This design was run with a modified .lib file in place of the original IHP SG13G2 PDK's. Gate delays, capacitances and power were changed (see the excerpt below), so these are not the results of the original IHP SG13G2. The PDK's .lef, .gds and wire RC files are unchanged.

### config.mk
export PLATFORM = ihp-sg13g2
export DESIGN_NAME = layer_buffer_ctrl_flat
export DESIGN_NICKNAME = d
export VERILOG_FILES = /design/src/rtl/layer_buffer_ctrl_if.sv /design/src/rtl/layer_buffer_ctrl.sv /design/src/flat_wrapper.sv
export SDC_FILE = /design/constraint.sdc
export NUM_CORES = 1
export LEC_CHECK = 0
export ABC_AREA = 1
export BUFFER_PORTS_ARGS = -buffer_cell sg13g2_buf_2
export CAP_MARGIN = 10
export CORE_ASPECT_RATIO = 1.4
export CORE_MARGIN = 35
export CORE_UTILIZATION = 53
export DETAILED_ROUTE_END_ITERATION = 16
export GPL_TIMING_DRIVEN = 0
export LIB_FILES = /design/modified/sg13g2_stdcell_typ_1p20V_25C.lib
export PLACE_DENSITY = 0.79
export SLEW_MARGIN = 20
export SYNTH_ARGS = -nofsm -noshare
export SYNTH_HDL_FRONTEND = slang
export SYNTH_SLANG_ARGS = --single-unit
### constraint.sdc
create_clock -name clk -period 1.8 [get_ports clk]
set_clock_uncertainty 0.1 [all_clocks]
set_input_delay 0 -clock clk [delete_from_list [all_inputs] [get_ports clk]]
set_output_delay 0 -clock clk [all_outputs]
set_load 0.01 [all_outputs]
### src/rtl/layer_buffer_ctrl_if.sv
// Handshake and buffer-address bundle between the layer buffer sequencer,
// the PE array side and the next-layer consumer.
interface layer_buffer_ctrl_if #(
  parameter int AWIDTH = 8,
  parameter int PWIDTH = 4
);
  logic              start;
  logic              abort;
  logic [AWIDTH:0]   wr_len;
  logic [PWIDTH-1:0] rd_passes;
  logic              pe_valid;
  logic              din_st;
  logic [AWIDTH-1:0] layer_buffer_waddr;
  logic [AWIDTH-1:0] layer_buffer_raddr;
  logic              dout_valid;
  logic              rd_ready;
  logic              busy;
  logic              done;

  modport master (
    output start, abort, wr_len, rd_passes, pe_valid, rd_ready,
    input  din_st, layer_buffer_waddr, layer_buffer_raddr, dout_valid, busy, done
  );

  modport slave (
    input  start, abort, wr_len, rd_passes, pe_valid, rd_ready,
    output din_st, layer_buffer_waddr, layer_buffer_raddr, dout_valid, busy, done
  );
endinterface

### src/rtl/layer_buffer_ctrl.sv
// Layer buffer sequencer: captures a burst of PE results into the BRAM, then
// streams it out one or more times with valid/ready and no bubbles.
module layer_buffer_ctrl #(
  parameter int AWIDTH = 8,
  parameter int PWIDTH = 4
) (
  input logic               clk,
  input logic               rst_n,
  layer_buffer_ctrl_if.slave bus
);

  typedef enum logic [1:0] {IDLE, FILL, DRAIN, DONE} state_t;

  localparam logic [AWIDTH:0]   LONE = 1;
  localparam logic [AWIDTH-1:0] AONE = 1;
  localparam logic [PWIDTH-1:0] PONE = 1;

  state_t            state_q, state_d;
  logic [AWIDTH:0]   len_q, len_d;
  logic [PWIDTH-1:0] passes_q, passes_d;
  logic [AWIDTH:0]   wr_cnt_q, wr_cnt_d;
  logic [AWIDTH-1:0] rd_idx_q, rd_idx_d;
  logic [PWIDTH-1:0] pass_cnt_q, pass_cnt_d;
  logic              dout_valid_q, dout_valid_d;

  logic              din_st;
  logic [AWIDTH-1:0] waddr;
  logic [AWIDTH-1:0] raddr;
  logic              xfer;
  logic              lastIdx;
  logic [AWIDTH-1:0] nextIdx;

  always_ff @(posedge clk or negedge rst_n) begin
    if (!rst_n) begin
      state_q      <= IDLE;
      len_q        <= '0;
      passes_q     <= '0;
      wr_cnt_q     <= '0;
      rd_idx_q     <= '0;
      pass_cnt_q   <= '0;
      dout_valid_q <= 1'b0;
    end else begin
      state_q      <= state_d;
      len_q        <= len_d;
      passes_q     <= passes_d;
      wr_cnt_q     <= wr_cnt_d;
      rd_idx_q     <= rd_idx_d;
      pass_cnt_q   <= pass_cnt_d;
      dout_valid_q <= dout_valid_d;
    end
  end

  assign xfer    = dout_valid_q && bus.rd_ready;
  assign lastIdx = ({1'b0, rd_idx_q} == (len_q - LONE));
  assign nextIdx = lastIdx ? '0 : (rd_idx_q + AONE);

  always_comb begin
    state_d      = state_q;
    len_d        = len_q;
    passes_d     = passes_q;
    wr_cnt_d     = wr_cnt_q;
    rd_idx_d     = rd_idx_q;
    pass_cnt_d   = pass_cnt_q;
    dout_valid_d = 1'b0;
    din_st       = 1'b0;
    waddr        = '0;
    raddr        = '0;

    unique case (state_q)
      IDLE: begin
        if (bus.start) begin
          len_d      = bus.wr_len;
          passes_d   = (bus.rd_passes == '0) ? PONE : bus.rd_passes;
          wr_cnt_d   = '0;
          rd_idx_d   = '0;
          pass_cnt_d = '0;
          state_d    = (bus.wr_len != '0) ? FILL : DONE;
        end
      end
      FILL: begin
        din_st = bus.pe_valid;
        waddr  = wr_cnt_q[AWIDTH-1:0];
        if (bus.pe_valid) begin
          wr_cnt_d = wr_cnt_q + LONE;
          if (wr_cnt_q == (len_q - LONE)) begin
            state_d  = DRAIN;
            rd_idx_d = '0;
          end
        end
      end
      DRAIN: begin
        // The priming cycle reads word 0 so its data is ready when valid rises;
        // afterwards raddr looks one word ahead on every transfer.
        if (!dout_valid_q) begin
          raddr        = '0;
          dout_valid_d = 1'b1;
        end else begin
          raddr        = xfer ? nextIdx : rd_idx_q;
          dout_valid_d = 1'b1;
          if (xfer) begin
            rd_idx_d = nextIdx;
            if (lastIdx) begin
              pass_cnt_d = pass_cnt_q + PONE;
              if ((pass_cnt_q + PONE) == passes_q) begin
                state_d      = DONE;
                dout_valid_d = 1'b0;
              end
            end
          end
        end
      end
      DONE: begin
        state_d = IDLE;
      end
      default: state_d = IDLE;
    endcase

    if (bus.abort && (state_q != IDLE)) begin
      state_d      = IDLE;
      wr_cnt_d     = '0;
      rd_idx_d     = '0;
      pass_cnt_d   = '0;
      dout_valid_d = 1'b0;
    end
  end

  assign bus.din_st             = din_st;
  assign bus.layer_buffer_waddr = waddr;
  assign bus.layer_buffer_raddr = raddr;
  assign bus.dout_valid         = dout_valid_q;
  assign bus.busy               = (state_q != IDLE);
  assign bus.done               = (state_q == DONE);

endmodule
### src/flat_wrapper.sv
// flat-port wrapper written by rule: the top's interface ports become plain ports
module layer_buffer_ctrl_flat 
#(
  parameter int AWIDTH = 8,
  parameter int PWIDTH = 4
)
  (clk, rst_n, bus_start, bus_abort, bus_wr_len, bus_rd_passes, bus_pe_valid, bus_rd_ready, bus_din_st, bus_layer_buffer_waddr, bus_layer_buffer_raddr, bus_dout_valid, bus_busy, bus_done);
  layer_buffer_ctrl_if #(.AWIDTH(AWIDTH), .PWIDTH(PWIDTH)) bus_i ();
  input logic clk;
  input logic rst_n;
  input wire logic [$bits(bus_i.start)-1:0] bus_start;
  input wire logic [$bits(bus_i.abort)-1:0] bus_abort;
  input wire logic [$bits(bus_i.wr_len)-1:0] bus_wr_len;
  input wire logic [$bits(bus_i.rd_passes)-1:0] bus_rd_passes;
  input wire logic [$bits(bus_i.pe_valid)-1:0] bus_pe_valid;
  input wire logic [$bits(bus_i.rd_ready)-1:0] bus_rd_ready;
  output wire logic [$bits(bus_i.din_st)-1:0] bus_din_st;
  output wire logic [$bits(bus_i.layer_buffer_waddr)-1:0] bus_layer_buffer_waddr;
  output wire logic [$bits(bus_i.layer_buffer_raddr)-1:0] bus_layer_buffer_raddr;
  output wire logic [$bits(bus_i.dout_valid)-1:0] bus_dout_valid;
  output wire logic [$bits(bus_i.busy)-1:0] bus_busy;
  output wire logic [$bits(bus_i.done)-1:0] bus_done;
  assign bus_i.start = bus_start;
  assign bus_i.abort = bus_abort;
  assign bus_i.wr_len = bus_wr_len;
  assign bus_i.rd_passes = bus_rd_passes;
  assign bus_i.pe_valid = bus_pe_valid;
  assign bus_i.rd_ready = bus_rd_ready;
  assign bus_din_st = bus_i.din_st;
  assign bus_layer_buffer_waddr = bus_i.layer_buffer_waddr;
  assign bus_layer_buffer_raddr = bus_i.layer_buffer_raddr;
  assign bus_dout_valid = bus_i.dout_valid;
  assign bus_busy = bus_i.busy;
  assign bus_done = bus_i.done;
  layer_buffer_ctrl #(.AWIDTH(AWIDTH), .PWIDTH(PWIDTH)) u_core (.clk(clk), .rst_n(rst_n), .bus(bus_i));
endmodule
### ihp-sg13g2_excerpts/config.mk
# Some lines of ihp-sg13g2/config.mk
# The design's config.mk overrides what is set with ?=.
export DONT_USE_CELLS += \
sg13g2_lgcp_1 \
sg13g2_sighold \
sg13g2_slgcp_1 \
sg13g2_dfrbp_2
export CORE_MARGIN ?= 17.5
export PLACE_DENSITY ?= 0.65
export MIN_ROUTING_LAYER    ?= Metal2
export MAX_ROUTING_LAYER    ?= Metal5
### ihp-sg13g2_excerpts/tech.lef
# Some lines of ihp-sg13g2/lef/sg13g2_tech.lef
LAYER Metal2
  TYPE ROUTING ;
  DIRECTION VERTICAL ;
  PITCH 0.48 ;
  WIDTH 0.20 ;
END Metal2
LAYER Metal3
  TYPE ROUTING ;
  DIRECTION HORIZONTAL ;
  PITCH 0.42 ;
  WIDTH 0.20 ;
END Metal3
LAYER Metal4
  TYPE ROUTING ;
  DIRECTION VERTICAL ;
  PITCH 0.48 ;
  WIDTH 0.20 ;
END Metal4
LAYER Metal5
  TYPE ROUTING ;
  DIRECTION HORIZONTAL ;
  PITCH 0.42 ;
  WIDTH 0.20 ;
END Metal5
# Some lines of ihp-sg13g2/lef/sg13g2_stdcell.lef
SITE CoreSite
  CLASS CORE ;
  SIZE 0.48 BY 3.78 ;
END CoreSite
### ihp-sg13g2_excerpts/setRC.tcl
# Some lines of ihp-sg13g2/setRC.tcl
# Resistance in kohm and capacitance in pF, per um of wire. Final timing uses extracted values instead.
set_layer_rc -layer Metal2 -resistance 2.53519E-03 -capacitance 1.69121E-04
set_layer_rc -layer Metal3 -resistance 1.54329E-03 -capacitance 1.82832E-04
set_layer_rc -layer Metal4 -resistance 6.31424E-04 -capacitance 1.66454E-04
set_layer_rc -layer Metal5 -resistance 6.84051E-04 -capacitance 8.57431E-05
set_wire_rc -signal -resistance 2.07259E-03 -capacitance 1.73072E-04
set_wire_rc -clock -resistance 2.48603E-03 -capacitance 1.44812E-04
### ihp-sg13g2_excerpts/modified/cells.lib
/* modified .lib (not the original values) */
/* An excerpt, not the whole library; the values are the modified ones that the flow read. Cells:
   for some kinds of gate, the type with the most total area after synthesis of run 1. Some cells of
   the worst setup path after synthesis of run 1 are included. Delay tables are given for some arcs
   of that path, cut to the rows and columns near its slews and loads. Where several tables fit an
   arc's edges, the slowest sets its delay; tables that set no delay on this path are left out. The
   other tables are samples, cut to their first index points. Everything else is left out. */
/* /design/modified/sg13g2_stdcell_typ_1p20V_25C.lib (modified) */
library (sg13g2_stdcell_typ_1p20V_25C) {
  delay_model : table_lookup;
  capacitive_load_unit (1,pf);
  leakage_power_unit : "1pW";
  time_unit : "1ns";
  voltage_unit : "1V";
  nom_voltage : 1.2;
  power_lut_template (POWER_7x7ds1) {
    variable_1 : input_transition_time;
    variable_2 : total_output_net_capacitance;
  }
  lu_table_template (TIMING_DELAY_7x7ds1) {
    variable_1 : input_net_transition;
    variable_2 : total_output_net_capacitance;
  }
  power_lut_template (passive_POWER_7x1ds1) {
    variable_1 : input_transition_time;
  }
  cell (sg13g2_a21oi_1) {
    area : 9.072;
    cell_leakage_power : 200.335;
    pin (Y) {
      direction : "output";
      function : "!((A1*A2)+B1)";
      timing () {
        related_pin : "B1";
        timing_sense : negative_unate;
        timing_type : combinational;
        when : "(A1 * !A2)";
        cell_rise (TIMING_DELAY_7x7ds1) {
          index_1 ("0.0186, 0.0966");
          index_2 ("0.001, 0.0234");
          values ( \
            "0.0340739, 0.136969", \
            "0.0550351, 0.164102" \
          );
        }
      }
      internal_power () {
        related_pin : "B1";
        rise_power (POWER_7x7ds1) {
          index_1 ("0.0186, 0.0966");
          index_2 ("0.001, 0.0234");
          values ( \
            "0.0029985, 0.00359676", \
            "0.00291902, 0.00326401" \
          );
        }
      }
    }
    pin (A1) {
      direction : "input";
      capacitance : 0.00316462;
    }
    pin (A2) {
      direction : "input";
      capacitance : 0.00320196;
    }
    pin (B1) {
      direction : "input";
      capacitance : 0.0030222;
    }
  }
  cell (sg13g2_and2_1) {
    area : 9.072;
    cell_leakage_power : 148.619;
    pin (X) {
      direction : "output";
      function : "(A*B)";
      timing () {
        related_pin : "A";
        timing_sense : positive_unate;
        timing_type : combinational;
        cell_rise (TIMING_DELAY_7x7ds1) {
          index_1 ("0.0186, 0.0966");
          index_2 ("0.001, 0.0234");
          values ( \
            "0.0570158, 0.116171", \
            "0.084699, 0.144691" \
          );
        }
      }
    }
    pin (A) {
      direction : "input";
      capacitance : 0.00205947;
    }
    pin (B) {
      direction : "input";
      capacitance : 0.00205426;
    }
  }
  cell (sg13g2_buf_8) {
    area : 23.5872;
    cell_leakage_power : 789.667;
    pin (X) {
      direction : "output";
      function : "A";
      timing () {
        related_pin : "A";
        timing_sense : positive_unate;
        timing_type : combinational;
        cell_rise (TIMING_DELAY_7x7ds1) {
          index_1 ("0.0966, 0.174, 0.3294");
          index_2 ("0.001, 0.1872");
          values ( \
            "0.12834, 0.229742", \
            "0.162038, 0.266131", \
            "0.210766, 0.320973" \
          );
        }
      }
    }
    pin (A) {
      direction : "input";
      capacitance : 0.00685262;
    }
  }
  cell (sg13g2_dfrbpq_1) {
    area : 48.9888;
    cell_leakage_power : 699.407;
    pin (Q) {
      direction : "output";
      function : "IQ";
      timing () {
        related_pin : "CLK";
        timing_sense : non_unate;
        timing_type : rising_edge;
        cell_fall (TIMING_DELAY_7x7ds1) {
          index_1 ("0.0186, 0.0966");
          index_2 ("0.001, 0.0234");
          values ( \
            "0.124971, 0.169386", \
            "0.155434, 0.199951" \
          );
        }
      }
    }
    pin (CLK) {
      direction : "input";
      capacitance : 0.00293586;
      internal_power () {
        rise_power (passive_POWER_7x1ds1) {
          index_1 ("0.0186, 0.0966");
          values ( \
            "0.0115991, 0.0111935" \
          );
        }
      }
    }
    pin (D) {
      direction : "input";
      capacitance : 0.0015048;
    }
    pin (RESET_B) {
      direction : "input";
      capacitance : 0.00539186;
    }
    ff (IQ,IQN) {
      clear : "RESET_B'";
      clocked_on : "CLK";
      next_state : "D";
    }
  }
  cell (sg13g2_inv_1) {
    area : 5.4432;
    cell_leakage_power : 115.926;
    pin (Y) {
      direction : "output";
      function : "!(A)";
      timing () {
        related_pin : "A";
        timing_sense : negative_unate;
        timing_type : combinational;
        cell_rise (TIMING_DELAY_7x7ds1) {
          index_1 ("0.0186, 0.0966");
          index_2 ("0.001, 0.0234, 0.039");
          values ( \
            "0.0240607, 0.0993294, 0.14992", \
            "0.0466051, 0.149033, 0.20164" \
          );
        }
      }
    }
    pin (A) {
      direction : "input";
      capacitance : 0.0030395;
    }
  }
  cell (sg13g2_mux2_1) {
    area : 18.144;
    cell_leakage_power : 359.655;
    pin (X) {
      direction : "output";
      function : "(!S*A0)+(S*A1)";
      timing () {
        related_pin : "A0";
        timing_sense : positive_unate;
        timing_type : combinational;
        cell_rise (TIMING_DELAY_7x7ds1) {
          index_1 ("0.0186, 0.0966");
          index_2 ("0.001, 0.0234, 0.039");
          values ( \
            "0.0847611, 0.160528, 0.208152", \
            "0.122863, 0.198986, 0.246714" \
          );
        }
      }
    }
    pin (A0) {
      direction : "input";
      capacitance : 0.00316983;
    }
    pin (A1) {
      direction : "input";
      capacitance : 0.00328846;
    }
    pin (S) {
      direction : "input";
      capacitance : 0.00575735;
    }
  }
  cell (sg13g2_nand2_1) {
    area : 7.2576;
    cell_leakage_power : 90.9951;
    pin (Y) {
      direction : "output";
      function : "!(A*B)";
    }
    pin (A) {
      direction : "input";
      capacitance : 0.00288593;
    }
    pin (B) {
      direction : "input";
      capacitance : 0.00297812;
    }
  }
  cell (sg13g2_nand3_1) {
    area : 9.072;
    pin (Y) {
      direction : "output";
      function : "!(A*B*C)";
      timing () {
        related_pin : "A";
        timing_sense : negative_unate;
        timing_type : combinational;
        cell_fall (TIMING_DELAY_7x7ds1) {
          index_1 ("0.0186, 0.0966, 0.174, 0.3294");
          index_2 ("0.001, 0.0234");
          values ( \
            "0.0544727, 0.223501", \
            "0.0860815, 0.26918", \
            "0.106185, 0.312888", \
            "0.134101, 0.385897" \
          );
        }
      }
    }
    pin (A) {
      direction : "input";
      capacitance : 0.00287977;
    }
    pin (B) {
      direction : "input";
      capacitance : 0.00300949;
    }
    pin (C) {
      direction : "input";
      capacitance : 0.00297917;
    }
  }
  cell (sg13g2_nor2_1) {
    area : 7.2576;
    cell_leakage_power : 84.582;
    pin (Y) {
      direction : "output";
      function : "!(A+B)";
      internal_power () {
        related_pin : "B";
        rise_power (POWER_7x7ds1) {
          index_1 ("0.0186, 0.0966, 0.174");
          index_2 ("0.001, 0.0234, 0.039");
          values ( \
            "0.00339231, 0.0040268, 0.00403061", \
            "0.00326562, 0.00364214, 0.00369608", \
            "0.00349964, 0.00360855, 0.00363746" \
          );
        }
      }
    }
    pin (A) {
      direction : "input";
      capacitance : 0.00276702;
    }
    pin (B) {
      direction : "input";
      capacitance : 0.00265634;
    }
  }
  cell (sg13g2_nor2_2) {
    area : 10.8864;
    pin (Y) {
      direction : "output";
      function : "!(A+B)";
      timing () {
        related_pin : "A";
        timing_sense : negative_unate;
        timing_type : combinational;
        cell_fall (TIMING_DELAY_7x7ds1) {
          index_1 ("0.0186, 0.0966");
          index_2 ("0.001, 0.0234, 0.039");
          values ( \
            "0.0245906, 0.0528496, 0.0711264", \
            "0.0508455, 0.0956446, 0.118238" \
          );
        }
      }
    }
    pin (A) {
      direction : "input";
      capacitance : 0.00528102;
    }
    pin (B) {
      direction : "input";
      capacitance : 0.00509993;
    }
  }
  cell (sg13g2_o21ai_1) {
    area : 9.072;
    cell_leakage_power : 186.161;
    pin (Y) {
      direction : "output";
      function : "!((A1+A2)*B1)";
      timing () {
        related_pin : "B1";
        timing_sense : negative_unate;
        timing_type : combinational;
        when : "(!A1 * A2)";
        cell_rise (TIMING_DELAY_7x7ds1) {
          index_1 ("0.0186, 0.0966");
          index_2 ("0.001, 0.0234, 0.039");
          values ( \
            "0.0222796, 0.0882835, 0.132728", \
            "0.0424932, 0.125168, 0.170579" \
          );
        }
      }
    }
    pin (A1) {
      direction : "input";
      capacitance : 0.00374242;
    }
    pin (A2) {
      direction : "input";
      capacitance : 0.00370807;
    }
    pin (B1) {
      direction : "input";
      capacitance : 0.00356269;
    }
  }
  cell (sg13g2_or2_1) {
    area : 9.072;
    cell_leakage_power : 110.299;
    pin (X) {
      direction : "output";
      function : "(A+B)";
      timing () {
        related_pin : "A";
        timing_sense : positive_unate;
        timing_type : combinational;
        cell_rise (TIMING_DELAY_7x7ds1) {
          index_1 ("0.0186, 0.0966");
          index_2 ("0.001, 0.0234");
          values ( \
            "0.045657, 0.0990962", \
            "0.0757596, 0.129623" \
          );
        }
      }
    }
    pin (A) {
      direction : "input";
      capacitance : 0.00241938;
    }
    pin (B) {
      direction : "input";
      capacitance : 0.00225118;
    }
  }
  cell (sg13g2_xnor2_1) {
    area : 14.5152;
    cell_leakage_power : 210.348;
    pin (Y) {
      direction : "output";
      function : "!(A^B)";
      timing () {
        related_pin : "A";
        timing_sense : non_unate;
        timing_type : combinational;
        cell_rise (TIMING_DELAY_7x7ds1) {
          index_1 ("0.0186, 0.0966");
          index_2 ("0.001, 0.0234");
          values ( \
            "0.0685391, 0.234883", \
            "0.103242, 0.275415" \
          );
        }
      }
    }
    pin (A) {
      direction : "input";
      capacitance : 0.00455365;
    }
    pin (B) {
      direction : "input";
      capacitance : 0.00412153;
    }
  }
}
Results with the modified .lib:
## Word level (Yosys, flattened, before mapping)

Index checks and enable logic that the tools add are counted.

| word-level totals | value |
|---|---|
| register bits after elaboration | 37 |
| bits of input ports | 19 |
| output and inout port bits | 20 |
| logic and storage cells | 77 |

| operators by class | value |
|---|---|
| add/subtract/negate cells | 4 |
| equal/unequal tests | 13 |
| muxes and demuxes | 39 |
| reductions and logical operators | 14 |

Operator list:

| kind | count |
|---|---|
| $mux 8 | 10 |
| $mux 9 | 3 |
| $mux 4 | 6 |
| $pmux 8 s3 | 1 |
| $mux 2 | 9 |
| $pmux 9 s2 | 1 |
| $ne 3x1->1 const B | 5 |
| $reduce_and 5->1 | 2 |
| $add 9x1->9 const B | 1 |
| $eq 8x9->1 | 1 |
| $eq 9x9->1 | 1 |
| $reduce_bool 9->1 | 1 |
| $sub 9x1->9 const B | 1 |
| $add 8x1->8 const B | 1 |
| $pmux 2 s4 | 1 |
| $pmux 4 s2 | 1 |
| $mux 1 | 7 |
| $reduce_and 7->1 | 1 |
| $ne 3x2->1 const B | 2 |
| $reduce_bool 3->1 | 2 |
| $add 4x1->4 const B | 1 |
| $eq 2x2->1 const B | 2 |
| $eq 4x4->1 | 1 |
| $logic_not 4->1 | 1 |
| 7 further kinds | 8 |

## Logic depth before layout (Yosys ltp)

Gate-level depths: netlist of run 1.

| logic depth | value |
|---|---|
| word-level depth | 8 |
| gate-level depth with buffers | 16 |
| depth with buffers taken out | 14 |

## Worst setup path after synthesis of run 1

OpenSTA, ideal clock, no wires.

| timing path | value |
|---|---|
| path type | register -> register |
| from | reg u_core.len_q[0] |
| to | reg u_core.pass_cnt_q[0] |
| library setup time | 99 ps |
| data arrival time | 1622 ps |
| required time | 1601 ps |
| path slack | -21 ps |
| cell stages (with the launch flop) | 15 |
| path buffers | 3 |
| clock period less this slack | 1821 ps |
| cell sequence | dfrbpq_1 buf_16 nor2_2 nand3_1 nor3_2 buf_8 nand3_1 nor2_2 nor2_1 o21ai_1 nor2_2 buf_8 o21ai_1 a21oi_1 a21oi_1 |

| on the way | value |
|---|---|
| cells in the longest elaborated chain, start to end | 4 |

Ends and longest elaborated chain:

| item | line | text |
|---|---|---|
| from (decl) | layer_buffer_ctrl.sv:19 | `logic [AWIDTH:0] len_q, len_d;` |
| from (signal assigned) | layer_buffer_ctrl.sv:44 | `len_q <= len_d;` |
| $sub 9x1->9 | layer_buffer_ctrl.sv:54 | `assign lastIdx = ({1'b0, rd_idx_q} == (len_q - LONE));` |
| $eq 8x9->1 | layer_buffer_ctrl.sv:54 |  |
| $ne 3x1->1 (no source line) | - |  |
| $reduce_and 5->1 (no source line) | - |  |
| to (signal assigned) | layer_buffer_ctrl.sv:48 | `pass_cnt_q <= pass_cnt_d;` |
| to (decl) | layer_buffer_ctrl.sv:23 | `logic [PWIDTH-1:0] pass_cnt_q, pass_cnt_d;` |

No other way between the ends.
A chain may end at the register's enable or synchronous reset.

## Worst setup path in the final report of run 1

| timing path | value |
|---|---|
| from | reg u_core.len_q[1] |
| to | reg u_core.rd_idx_q[0] |

| on the way | value |
|---|---|
| cells in the longest elaborated chain, start to end | 7 |
| elaborated cells on any way between the ends | 10 |
| those cells by class | add/sub: 1; eq/ne: 3; mux: 5; reduce/logical: 1 |

Ends and longest elaborated chain:

| item | line | text |
|---|---|---|
| $sub 9x1->9 (*) | layer_buffer_ctrl.sv:54, layer_buffer_ctrl.sv:85 |  |
| $eq 8x9->1 | layer_buffer_ctrl.sv:54 |  |
| $mux 8 | layer_buffer_ctrl.sv:55 | `assign nextIdx = lastIdx ? '0 : (rd_idx_q + AONE);` |
| $mux 8 | layer_buffer_ctrl.sv:100 | `if (xfer) begin` |
| $mux 8 | layer_buffer_ctrl.sv:94 | `if (!dout_valid_q) begin` |
| $pmux 8 s3 | layer_buffer_ctrl.sv:69 | `unique case (state_q)` |
| $mux 8 | layer_buffer_ctrl.sv:118 | `if (bus.abort && (state_q != IDLE)) begin` |
| to (signal assigned) | layer_buffer_ctrl.sv:47 | `rd_idx_q <= rd_idx_d;` |
| to (decl) | layer_buffer_ctrl.sv:22 | `logic [AWIDTH-1:0] rd_idx_q, rd_idx_d;` |

Every way passes the cells marked *; elsewhere a longest branch is shown, timed or not. The select of a mux whose other input is x is not followed.

## Use of the excerpt's cells after synthesis of run 1

Cells by type:

| cell | count | area of all instances (µm²) |
|---|---|---|
| dfrbpq_1 | 37 | 1812.6 |
| a21oi_1 | 86 | 780.2 |
| nor2_1 | 63 | 457.2 |
| inv_1 | 51 | 277.6 |
| nand2_1 | 30 | 217.7 |
| xnor2_1 | 10 | 145.2 |
| o21ai_1 | 12 | 108.9 |
| mux2_1 | 3 | 54.4 |
| buf_8 | 2 | 47.2 |
| nand3_1 | 4 | 36.3 |
| nor2_2 | 3 | 32.7 |
| and2_1 | 3 | 27.2 |
| or2_1 | 1 | 9.1 |
| other types (16) | 49 | 558.8 |
| total | 354 | 4565.0 |

## Slew, load and delay along the worst setup path after synthesis of run 1

OpenSTA, ideal clock, no wires.

| start of the path | value |
|---|---|
| path type | register -> register |
| clock arrival at the launching flip-flop | 0.0000 ns |

Arc by arc:

| cell | pins | transitions | input transition (ns) | fanout | load capacitance (pF) | arc delay (ns) | arrival at the output (ns) |
|---|---|---|---|---|---|---|---|
| dfrbpq_1 | CLK to Q | rise to fall | 0.0000 | 1 | 0.0134 | 0.1423 | 0.1423 |
| buf_16 | A to X | fall to fall | 0.0406 | 8 | 0.0293 | 0.1077 | 0.2500 |
| nor2_2 | A to Y | fall to rise | 0.0304 | 7 | 0.0223 | 0.1119 | 0.3619 |
| nand3_1 | A to Y | rise to fall | 0.1167 | 3 | 0.0110 | 0.1756 | 0.5375 |
| nor3_2 | C to Y | fall to rise | 0.1553 | 2 | 0.0099 | 0.1292 | 0.6667 |
| buf_8 | A to X | rise to rise | 0.1210 | 10 | 0.0302 | 0.1550 | 0.8217 |
| nand3_1 | A to Y | rise to fall | 0.0452 | 3 | 0.0114 | 0.1456 | 0.9673 |
| nor2_2 | B to Y | fall to rise | 0.1475 | 2 | 0.0055 | 0.0803 | 1.0476 |
| nor2_1 | A to Y | rise to fall | 0.0654 | 2 | 0.0060 | 0.0575 | 1.1051 |
| o21ai_1 | B1 to Y | fall to rise | 0.0398 | 1 | 0.0052 | 0.0411 | 1.1462 |
| nor2_2 | A to Y | rise to fall | 0.0767 | 2 | 0.0088 | 0.0583 | 1.2045 |
| buf_8 | A to X | fall to fall | 0.0374 | 10 | 0.0322 | 0.1137 | 1.3182 |
| o21ai_1 | A2 to Y | fall to rise | 0.0386 | 8 | 0.0254 | 0.2033 | 1.5216 |
| a21oi_1 | B1 to Y | rise to fall | 0.2388 | 1 | 0.0030 | 0.0553 | 1.5769 |
| a21oi_1 | B1 to Y | fall to rise | 0.0520 | 1 | 0.0015 | 0.0454 | 1.6222 |

| end of the path | value |
|---|---|
| data arrival time | 1.6222 ns |
| required time | 1.6012 ns |
| path slack | -0.0211 ns |

Results with the modified .lib:
==> results of run 1 <==
[registers in the layout, indices dropped and copies added (netlist names)]
register and flops:
u_core.wr_cnt_q 9, u_core.len_q 9, u_core.bus.dout_valid 1, u_core.passes_q 4, u_core.state_q 2, u_core.rd_idx_q 8, u_core.pass_cnt_q 4
[power by group through the flow]
| stage | sequential (µW) | combinational, µW | clock, µW |
|---|---|---|---|
| after floorplan | 1760 | 1130 | 0 |
| after global placement | 1810 | 1410 | 0 |
| after detailed placement | 1820 | 1480 | 0 |
| after CTS | 1810 | 1780 | 514 |
| after global routing | 1830 | 2140 | 544 |
| final | 1810 | 1990 | 505 |
[placed cells by master (no fill, tap or decap), types with 3 or more instances in the layout]
| cell type | instances |
|---|---|
| xor2_1 | 5 |
| buf_16 | 3 |
| buf_2 | 44 |
| nand2_2 | 6 |
| buf_4 | 9 |
| nand4_1 | 5 |
| nand2_1 | 24 |
| nor2_2 | 10 |
| dfrbpq_1 | 33 |
| inv_1 | 52 |
| nor2_1 | 56 |
| nor4_1 | 3 |
| buf_1 | 36 |
| dlygate4sd3_1 | 18 |
| dfrbpq_2 | 4 |
| a21oi_2 | 23 |
| nand3_1 | 4 |
| nor3_2 | 10 |
| o21ai_1 | 12 |
| nor3_1 | 8 |
| mux2_1 | 3 |
| a21oi_1 | 63 |
| buf_8 | 6 |
| xnor2_1 | 10 |
[kinds of logic after synthesis]
| group | Yosys count |
|---|---|
| compound gates | 100 |
| simple gates | 136 |
| xor+xnor | 15 |
| mux | 4 |
| buf+inv | 62 |
| flops | 37 |
[routing by layer]
metal | track usage | routed length [µm]
Metal5 | 0 | 38
Metal4 | 0.00256 | 1070
Metal2 | 0.172 | 6610
Metal3 | 0.0810 | 4400
[critical path: stages, from the launching register on]
cell      delay, ps
dfrbpq_2        160
nor2_2           70
nand3_1         140
nor3_2          150
buf_8           160
buf_16          100
buf_2           110
inv_1            50
a21oi_1          70
nor2_1           50
nor2_1           70
nand2_1          70
nor2b_1         100
a21oi_2          90
nor3_2          230
buf_1           200
a21oi_2          50
[worst max path at each step]
stage / startpoint / endpoint / slack (ps) / cells past startpoint
finish: u_core.len_q[1] / u_core.rd_idx_q[0] / -270 / 16
global route: u_core.len_q[1] / bus_layer_buffer_raddr[5] / -420 / 13
CTS: u_core.len_q[1] / bus_layer_buffer_raddr[0] / -260 / 13
detailed placement: u_core.len_q[0] / u_core.pass_cnt_q[1] / -830 / 16
global placement: u_core.len_q[0] / u_core.pass_cnt_q[2] / -290 / 14
floorplan: u_core.len_q[0] / u_core.pass_cnt_q[0] / -20 / 14
[timing repair]
action / in CTS / in global routing
pin swaps: 14 / 13
setup buffers: 21 / 10
resized for setup: 55 / 17
endpoints found under the hold margin: 25 / 0
hold buffers: 18 / 0
setup endpoints to repair: 23 / 24
[layout make-up]
class,instances,area (µm²),share of cell area
timing repair buffer,97,1130,0.186
clock inverter,3,16.3,0.00269
sequential,37,1820,0.300
multi-input combinational,255,2550,0.421
buffer,7,90.7,0.0150
inverter,52,296,0.0488
clock buffer,13,160,0.0263
[through the flow]
stage / total power, µW / worst slack [ps] / setup TNS (ps) / area (µm²)
6_report: 4300 / -265 / -5030 / 6060
5_1_grt: 4510 / -421 / -8330 / 6060
4_1_cts: 4100 / -261 / -4720 / 5920
3_5_place_dp: 3290 / -834 / -15100 / 5020
3_3_place_gp: 3210 / -291 / -5160 / 4920
2_1_floorplan: 2890 / -16.0 / -64.1 / 4570
==> qor.txt, run 1 <==
Syn nets: 373
Initial antenna violation count: 0
Max_cap viols: 0
Antenna-violating nets left: 0
CTS sink cnt: 37
Drt drc: 0
First-pass GRT wire length: 18100 µm
Well Taps: 0
Via count: 2902
Worst hold path class: input pin to flop
Min-delay src: bus_start
Routed WL per cell: 26.1 µm
Clock power frac: 0.117
Mapped Cells: 354
I/O pins: 39
Vias in the first global route: 2714
H-Tree Depth: 3
Root buf cell: buf_4
GRT Residual Overflow: 0
Sequential Power Share: 0.420
Slew headroom: 0.857
Top-count cell post-synth: a21oi_1
RSZ-0062 raised after global routing: true
Cell Int Power: 2930 µW
Initial cell density of the core: 0.551
Complex-gate fraction of the synthesized area: 0.201
Share of the synthesized area in the top cell type: 0.397
Fin util: 0.732
Largest family of logic cells by synthesized area: simple AND/OR/NAND/NOR gates
CP Capture Type: flop
Worst slew pin tran: 358 ps
DP HPWL: 8480 µm
Max-fanout violation count: 0
Share of layout cells above drive strength 1: 0.261
Reg2reg path depth: 16
Maximum vdd drop: 8.29 mV
Critical-path maximum fanout: 6
Placer Congestion: 0.510
Synth area leaders: dfrbpq_1 40%, a21oi_1 17%, nor2_1 10%, inv_1 6.1%, nand2_1 4.8%
Setup WS post-layout: -265 ps
Largest net degree at the start of global routing: 9
Nets: 478
Hold Path Cell Cnt: 7
Crit path time final: 2070 ps
Clock latency on the worst-skew pair: 320 ps
Filler cells: 374
Post-synthesis mux area share: 0.0163
R2r setup slk: -270 ps
# placed instances: 406
Final Non-Filler Cells: 464
Clock slew at reported path FFs: 70 ps
Sw Share: 0.320
Combinational share of power: 0.462
Worst R2R Start: u_core.len_q[1]
Commonest cells in the synthesized netlist: 86 x a21oi_1, 63 x nor2_1, 51 x inv_1, 37 x dfrbpq_1, 30 x nand2_1
Endpoints failing setup: 22
WP data arrival: 2200 ps
Yosys reg bits: 37
Area grow syn2layout: 32.8%
Post-synthesis sequential area ratio: 0.397
Max Buffers Root-to-Sink: 2
DR pass1 iterations: 5
Most used flip-flop cell after synthesis: dfrbpq_1
CP Class: flop to flop
Yosys Warn Count: 1
Ant diodes: 0
DIE AREA: 26700 µm²
Netlist Area Pre-Place: 4570 µm²
Synthesized-area fraction occupied by and/or/nand/nor cells: 0.242
Leak Pwr: 0.238 µW
Failing checks: negative setup slack
Chip Height: 180 µm
Fmax: 484 MHz
Worst hold endpoint: u_core.pass_cnt_q[0]
First-iteration detailed-routing DRC count: 205
Number of cell rows: 28
Avg Vias per Cell: 6.25
Pwr Density: 710 nW/µm²
PortBufs: 38
Mapped Avg Cell Area: 12.9 µm²
GRT Util Overall: 0.0612
RR Endpoint: u_core.rd_idx_q[0]
Slew Viols, Final: 0
CORE AREA: 8280 µm²
XOR/XNOR share of the synthesized area: 0.0477
Switch Pwr: 1380 µW
Final Hold Vio Count: 0
Num CTS Buffers: 9
CP startpoint kind: flop
Detailed Route WL: 12100 µm
Synth area leader: dfrbpq_1
Die width: 148 µm
Hold WS: 47.0 ps
Outcome: complete, but fails checks
Req. time, crit path: 1930 ps
CTS tree: done
Netlist cell types: 29
Period utilization: 1.15
(Power assumes the default switching activity.)
==> run 2, diff against run 1 <==
--- a/config.mk
+++ b/config.mk
@@ -10,11 +10,11 @@
 export CAP_MARGIN = 10
 export CORE_ASPECT_RATIO = 1.4
 export CORE_MARGIN = 35
-export CORE_UTILIZATION = 53
+export CORE_UTILIZATION = 62
 export DETAILED_ROUTE_END_ITERATION = 16
 export GPL_TIMING_DRIVEN = 0
 export LIB_FILES = /design/modified/sg13g2_stdcell_typ_1p20V_25C.lib
-export PLACE_DENSITY = 0.79
+export PLACE_DENSITY = 0.95
 export SLEW_MARGIN = 20
 export SYNTH_ARGS = -nofsm -noshare
 export SYNTH_HDL_FRONTEND = slang
==> constraint.sdc (replaced) <==
create_clock -name clk -period 2.49 [get_ports clk]
set_clock_uncertainty 0.1 [all_clocks]
set_input_delay 0 -clock clk [delete_from_list [all_inputs] [get_ports clk]]
set_output_delay 0 -clock clk [all_outputs]
set_load 0.01 [all_outputs]
Results with the modified .lib:
==> qor.txt, run 2 (synthesis gave the netlist of run 1 again) <==
Antenna-violating nets left: 0 (unchanged)
Worst slew pin tran: 347 ps (was 358 ps)
First-pass GRT wire length: 18400 µm (was 18100 µm)
Fmax: 420 MHz (was 484 MHz)
Clock slew at reported path FFs: 60 ps (was 70 ps)
Crit path time final: 2380 ps (was 2070 ps)
Period utilization: 0.957 (was 1.15)
Ant diodes: 0 (unchanged)
Final Non-Filler Cells: 445 (was 464)
Root buf cell: buf_4 (unchanged)
Final Hold Vio Count: 0 (unchanged)
CTS sink cnt: 37 (unchanged)
Post-DP Area: 5010 µm² (was 5020 µm²)
Detailed Route WL: 12400 µm (was 12100 µm)
Vias in the first global route: 2617 (was 2714)
CP Class: flop to flop (unchanged)
DIE AREA: 24400 µm² (was 26700 µm²)
Nets: 463 (was 478)
Num CTS Buffers: 9 (unchanged)
Endpoints failing setup: 0 (was 22)
GRT Util Overall: 0.0683 (was 0.0612)
Biggest regs: u_core.len_q (9), u_core.wr_cnt_q (9), u_core.rd_idx_q (8) (unchanged)
Slew headroom: 0.862 (was 0.857)
Max-fanout violation count: 0 (unchanged)
Share of layout cells above drive strength 1: 0.151 (was 0.261)
# placed instances: 406 (unchanged)
Area grow syn2layout: 22.2% (was 32.8%)
Leak Pwr: 0.182 µW (was 0.238 µW)
Placer Congestion: 0.521 (was 0.510)
Die width: 143 µm (was 148 µm)
Via count: 3048 (was 2902)
Max Buffers Root-to-Sink: 2 (unchanged)
Hold WS: 44.5 ps (was 47.0 ps)
Req. time, crit path: 2610 ps (was 1930 ps)
Worst hold path class: input pin to flop (unchanged)
I/O pins: 39 (unchanged)
Clock latency on the worst-skew pair: 320 ps (about the same)
Chip Height: 172 µm (was 180 µm)
H-Tree Depth: 3 (unchanged)
Maximum vdd drop: 6.12 mV (was 8.29 mV)
Cells along the critical path: buf_16, nor2_2, nand3_1, nor3_2, buf_8, buf_4, nand3_1, buf_1, buf_1, a21oi_1, nor2_1, nor2b_1, a21oi_2, nor2b_1, buf_2, buf_8, a21oi_1, a21oi_1 (was nor2_2, nand3_1, nor3_2, buf_8, buf_16, buf_2, inv_1, a21oi_1, nor2_1, nor2_1, nand2_1, nor2b_1, a21oi_2, nor3_2, buf_1, a21oi_2)
Outcome: finished clean (was complete, but fails checks)
Slew Viols, Final: 0 (unchanged)
Pwr Density: 519 nW/µm² (was 710 nW/µm²)
Initial antenna violation count: 0 (unchanged)
Slowest-stage cell, CP: dfrbpq_1 (was nor3_2)
Largest net degree at the start of global routing: 9 (unchanged)
Commonest non-fill, non-tap cell in the layout: a21oi_1 (unchanged)
WP data arrival: 2500 ps (was 2200 ps)
Most frequent cells in the layout: 85 x a21oi_1, 63 x nor2_1, 54 x inv_1 (was 63 x a21oi_1, 56 x nor2_1, 52 x inv_1)
Fin util: 0.783 (was 0.732)
Critical-path maximum fanout: 8 (was 6)
CORE AREA: 7120 µm² (was 8280 µm²)
CTS tree: done (unchanged)
Design area: 5580 µm² (was 6060 µm²)
TNS Setup: 0 ps (was -5030 ps)
CP Capture Type: flop (unchanged)
DP HPWL: 8780 µm (was 8480 µm)
First-iteration detailed-routing DRC count: 284 (was 205)
GRT Residual Overflow: 0 (unchanged)
PortBufs: 38 (unchanged)
DR pass1 iterations: 5 (unchanged)
Filler cells: 271 (was 374)
CP most frequent cell: a21oi_1
Crit-path max cell delay: 170 ps (was 230 ps)
CP startpoint kind: flop (unchanged)
Well Taps: 0 (unchanged)
Initial cell density of the core: 0.641 (was 0.551)
Max_cap viols: 0 (unchanged)
Routed WL per cell: 27.9 µm (was 26.1 µm)
Drt drc: 0 (unchanged)
Number of cell rows: 26 (was 28)
Avg Vias per Cell: 6.85 (was 6.25)
[run 2: changes by cell type in the layout (fill, tap and decap cells not counted), sizes merged]
cell / delta
buf: -19
[run 2: layout make-up]
cell class | count | area [µm²] | share of cell area
multi-input cells | 255 | 2340 | 0.420
flip-flops and latches | 37 | 1810 | 0.325
repair buffers | 80 | 846 | 0.152
inverters | 52 | 285 | 0.0511
plain buffers | 9 | 145 | 0.0260
clock buffers | 9 | 131 | 0.0234
clock inverters | 3 | 16.3 | 0.00293
[run 2: stage by stage]
step	worst slack [ps]	total power (µW)
finish	107	2890
global route	-26.1	3030
CTS	6.35	2780
detailed placement	-178	2380
global placement	408	2300
floorplan	669	2080
[run 2: power by group]
group | total [µW] | switching [µW] | internal (µW)
sequential | 1310 | 142 | 1160
combinational | 1250 | 641 | 604
clock | 342 | 149 | 194
[run 2: what timing repair did]
item                                    CTS  global route
cloned                                    0             0
setup buffers                             5             5
pin swaps                                 3             4
endpoints found under the hold margin    24             0
hold buffers                             18             0
resized for setup                         2            10
endpoints found under the setup margin   20            21
[run 2: worst paths after layout]
check / start / to / slack (ps) / depth (start not counted)
hold / removal: bus_start / u_core.pass_cnt_q[0] / 40 / 7
setup / recovery: u_core.len_q[0] / u_core.rd_idx_q[4] / 110 / 18
setup reg to reg: u_core.len_q[0] / u_core.rd_idx_q[4] / 110 / 18
hold reg to reg: u_core.rd_idx_q[6] / u_core.rd_idx_q[6] / 150 / 2
min in group asynchronous: rst_n / u_core.wr_cnt_q[5] / 310 / 2
max in group asynchronous: rst_n / u_core.passes_q[0] / 1170 / 4
[run 2: critical path, delay by kind of cell (launching register included)]
kind / cells / cell delay (ps)
DFF: 1 / 170
and+or+nand+nor: 7 / 790
AOI/OAI and AO/OA: 4 / 270
buffers and inverters: 7 / 960
[run 2: per-layer routing]
layer | wire length (µm) | vias to the layer above | GRT usage | part of all wire
Metal3 | 4410 | 292 | 0.0830 | 0.36
Metal5 | 7 | - | 0 | 0.00056
Metal1 | - | 1376 | - | -
Metal4 | 1970 | 4 | 0.0136 | 0.16
Metal2 | 6010 | 1376 | 0.190 | 0.48
==> run 3, diff against run 2 <==
--- a/config.mk
+++ b/config.mk
@@ -9,13 +9,13 @@
 export BUFFER_PORTS_ARGS = -buffer_cell sg13g2_buf_2
 export CAP_MARGIN = 10
 export CORE_ASPECT_RATIO = 1.4
-export CORE_MARGIN = 35
+export CORE_MARGIN = 20
 export CORE_UTILIZATION = 62
 export DETAILED_ROUTE_END_ITERATION = 16
 export GPL_TIMING_DRIVEN = 0
+export HOLD_SLACK_MARGIN = 0.03
 export LIB_FILES = /design/modified/sg13g2_stdcell_typ_1p20V_25C.lib
 export PLACE_DENSITY = 0.95
-export SLEW_MARGIN = 20
 export SYNTH_ARGS = -nofsm -noshare
 export SYNTH_HDL_FRONTEND = slang
 export SYNTH_SLANG_ARGS = --single-unit
Results with the modified .lib:
==> qor.txt, run 3 (synthesis gave the netlist of run 1 again) <==
Outcome: finished clean (unchanged)
Avg Vias per Cell: 6.83 (was 6.85)
# placed instances: 406 (unchanged)
Endpoints failing setup: 0 (unchanged)
Num CTS Buffers: 9 (unchanged)
Chip Height: 142 µm (was 172 µm)
Commonest non-fill, non-tap cell in the layout: a21oi_1 (unchanged)
CP Capture Type: flop (unchanged)
Ant diodes: 0 (unchanged)
Pwr Density: 523 nW/µm² (was 519 nW/µm²)
Max-fanout violation count: 0 (unchanged)
Routed WL per cell: 27.2 µm (was 27.9 µm)
Final Non-Filler Cells: 446 (was 445)
CP most frequent cell: a21oi_1 (unchanged)
Detailed Route WL: 12100 µm (was 12400 µm)
Placer Congestion: 0.537 (was 0.521)
Initial antenna violation count: 0 (unchanged)
CP Class: flop to flop (unchanged)
Metal2 usage: 0.305 (was 0.190)
GRT Util Overall: 0.103 (was 0.0683)
Max Buffers Root-to-Sink: 2 (unchanged)
WP data arrival: 2490 ps (was 2500 ps)
Hold WS: 47.3 ps (was 44.5 ps)
DP HPWL: 7850 µm (was 8780 µm)
Slowest-stage cell, CP: buf_4 (was dfrbpq_1)
Vias in the first global route: 2631 (was 2617)
CORE AREA: 7080 µm² (was 7120 µm²)
Slew headroom: 0.852 (was 0.862)
Share of layout cells above drive strength 1: 0.146 (was 0.151)
Period utilization: 0.955 (was 0.957)
Via count: 3047 (was 3048)
Worst slew pin tran: 372 ps (was 347 ps)
Biggest regs: u_core.len_q (9), u_core.wr_cnt_q (9), u_core.rd_idx_q (8) (unchanged)
Initial cell density of the core: 0.645 (was 0.641)
Total power: 2920 µW (was 2890 µW)
Crit path time final: 2380 ps (about the same)
Max_cap viols: 0 (unchanged)
DIE AREA: 15900 µm² (was 24400 µm²)
Largest net degree at the start of global routing: 9 (unchanged)
First-pass GRT wire length: 17600 µm (was 18400 µm)
Drt drc: 0 (unchanged)
GRT Residual Overflow: 0 (unchanged)
Worst path bufs/invs: 5 (was 7)
CTS tree: done (unchanged)
Root buf cell: buf_4 (unchanged)
Critical-path maximum fanout: 8 (unchanged)
Die width: 113 µm (was 143 µm)
CP top delay family: simple AND/OR/NAND/NOR gates (was buffers and inverters)
Slew Viols, Final: 0 (unchanged)
Worst hold path class: input pin to flop (unchanged)
Leak Pwr: 0.177 µW (was 0.182 µW)
Clock slew at reported path FFs: 70 ps (was 60 ps)
CP startpoint kind: flop (unchanged)
Fmax: 421 MHz (was 420 MHz)
Global route hottest layer: Metal2 (unchanged)
Cells along the critical path: buf_16, nor2_2, buf_1, buf_1, nand2_1, nor2_2, a21oi_1, nor3_1, nor2_1, nor2_1, nand2_1, nor2b_1, a21oi_2, nor2b_1, buf_2, buf_4, a21oi_1, a21oi_1 (was buf_16, nor2_2, nand3_1, nor3_2, buf_8, buf_4, nand3_1, buf_1, buf_1, a21oi_1, nor2_1, nor2b_1, a21oi_2, nor2b_1, buf_2, buf_8, a21oi_1, a21oi_1)
Routing usage on Metal3: 0.114 (was 0.0830)
Number of cell rows: 26 (unchanged)
H-Tree Depth: 3 (unchanged)
GR Util Metal4: 0.0199 (was 0.0136)
DR pass1 iterations: 5 (unchanged)
Maximum vdd drop: 5.11 mV (was 6.12 mV)
Clock latency on the worst-skew pair: 330 ps (was 320 ps)
Req. time, crit path: 2610 ps (about the same)
PortBufs: 38 (unchanged)
Fin util: 0.789 (was 0.783)
Crit-path max cell delay: 180 ps (was 170 ps)
I/O pins: 39 (unchanged)
Well Taps: 0 (unchanged)
Nets: 464 (was 463)
Antenna-violating nets left: 0 (unchanged)
Filler cells: 273 (was 271)
CTS sink cnt: 37 (unchanged)
Final Hold Vio Count: 0 (unchanged)
Most frequent cells in the layout: 85 x a21oi_1, 62 x nor2_1, 54 x inv_1 (was 85 x a21oi_1, 63 x nor2_1, 54 x inv_1)
First-iteration detailed-routing DRC count: 375 (was 284)
Area grow syn2layout: 22.3% (was 22.2%)
## run 3: cell types whose count changed in the layout (fill, tap and decap cells not counted), sizes merged
cell  before  now
buf       79   80
## run 3: worst paths after layout
check                           cells after the start                   end                 start  slack (ps)
max in group asynchronous                           5       u_core.len_q[5]                 rst_n         850
worst min-delay path                                4       u_core.len_q[7]             bus_start          50
worst max-delay path                               18    u_core.rd_idx_q[4]       u_core.len_q[0]         110
worst max register to register                     18    u_core.rd_idx_q[4]       u_core.len_q[0]         110
worst min register to register                      2  u_core.pass_cnt_q[3]  u_core.pass_cnt_q[3]         170
min in group asynchronous                           3    u_core.wr_cnt_q[7]                 rst_n         540
## run 3: what timing repair did
action	in CTS	in global routing
setup endpoints to repair	20	23
hold endpoints to repair	27	0
resized for setup	2	10
hold buffers	18	0
setup buffers	4	8
pin swaps	4	4
## run 3: worst min-delay path, cell delays in order
cell and delay [ps]:
buf_2 80, nand2_1 110, buf_1 180, a21oi_1 60
## run 3: per-stage QoR
stage	worst slack [ps]	TNS, ps	area [µm²]
floorplan	669	0	4570
global placement	406	0	4910
detailed placement	-157	-1330	5010
CTS	1.77	0	5480
global route	-107	-794	5580
finish	112	0	5580
## run 3: cell type report
cell class / count / area [µm²] / area share
Multi-Input combinational cell: 255 / 2330 / 0.417
Sequential cell: 37 / 1810 / 0.325
Timing Repair Buffer: 81 / 867 / 0.155
Inverter: 52 / 285 / 0.0510
Buffer: 9 / 145 / 0.0260
Clock buffer: 9 / 131 / 0.0234
Clock inverter: 3 / 16.3 / 0.00292
## run 3: report_power, final
part           internal (µW)  switching, µW  total (µW)
combinational            609            652        1260
sequential              1160            148        1310
clock                    194            153         347
total                   1970            953        2920
## run 3: routing by layer
metal	wire (µm)	part of all wire
Metal2	6090	0.50
Metal3	4050	0.33
Metal4	1990	0.16
Metal5	6	0.00049
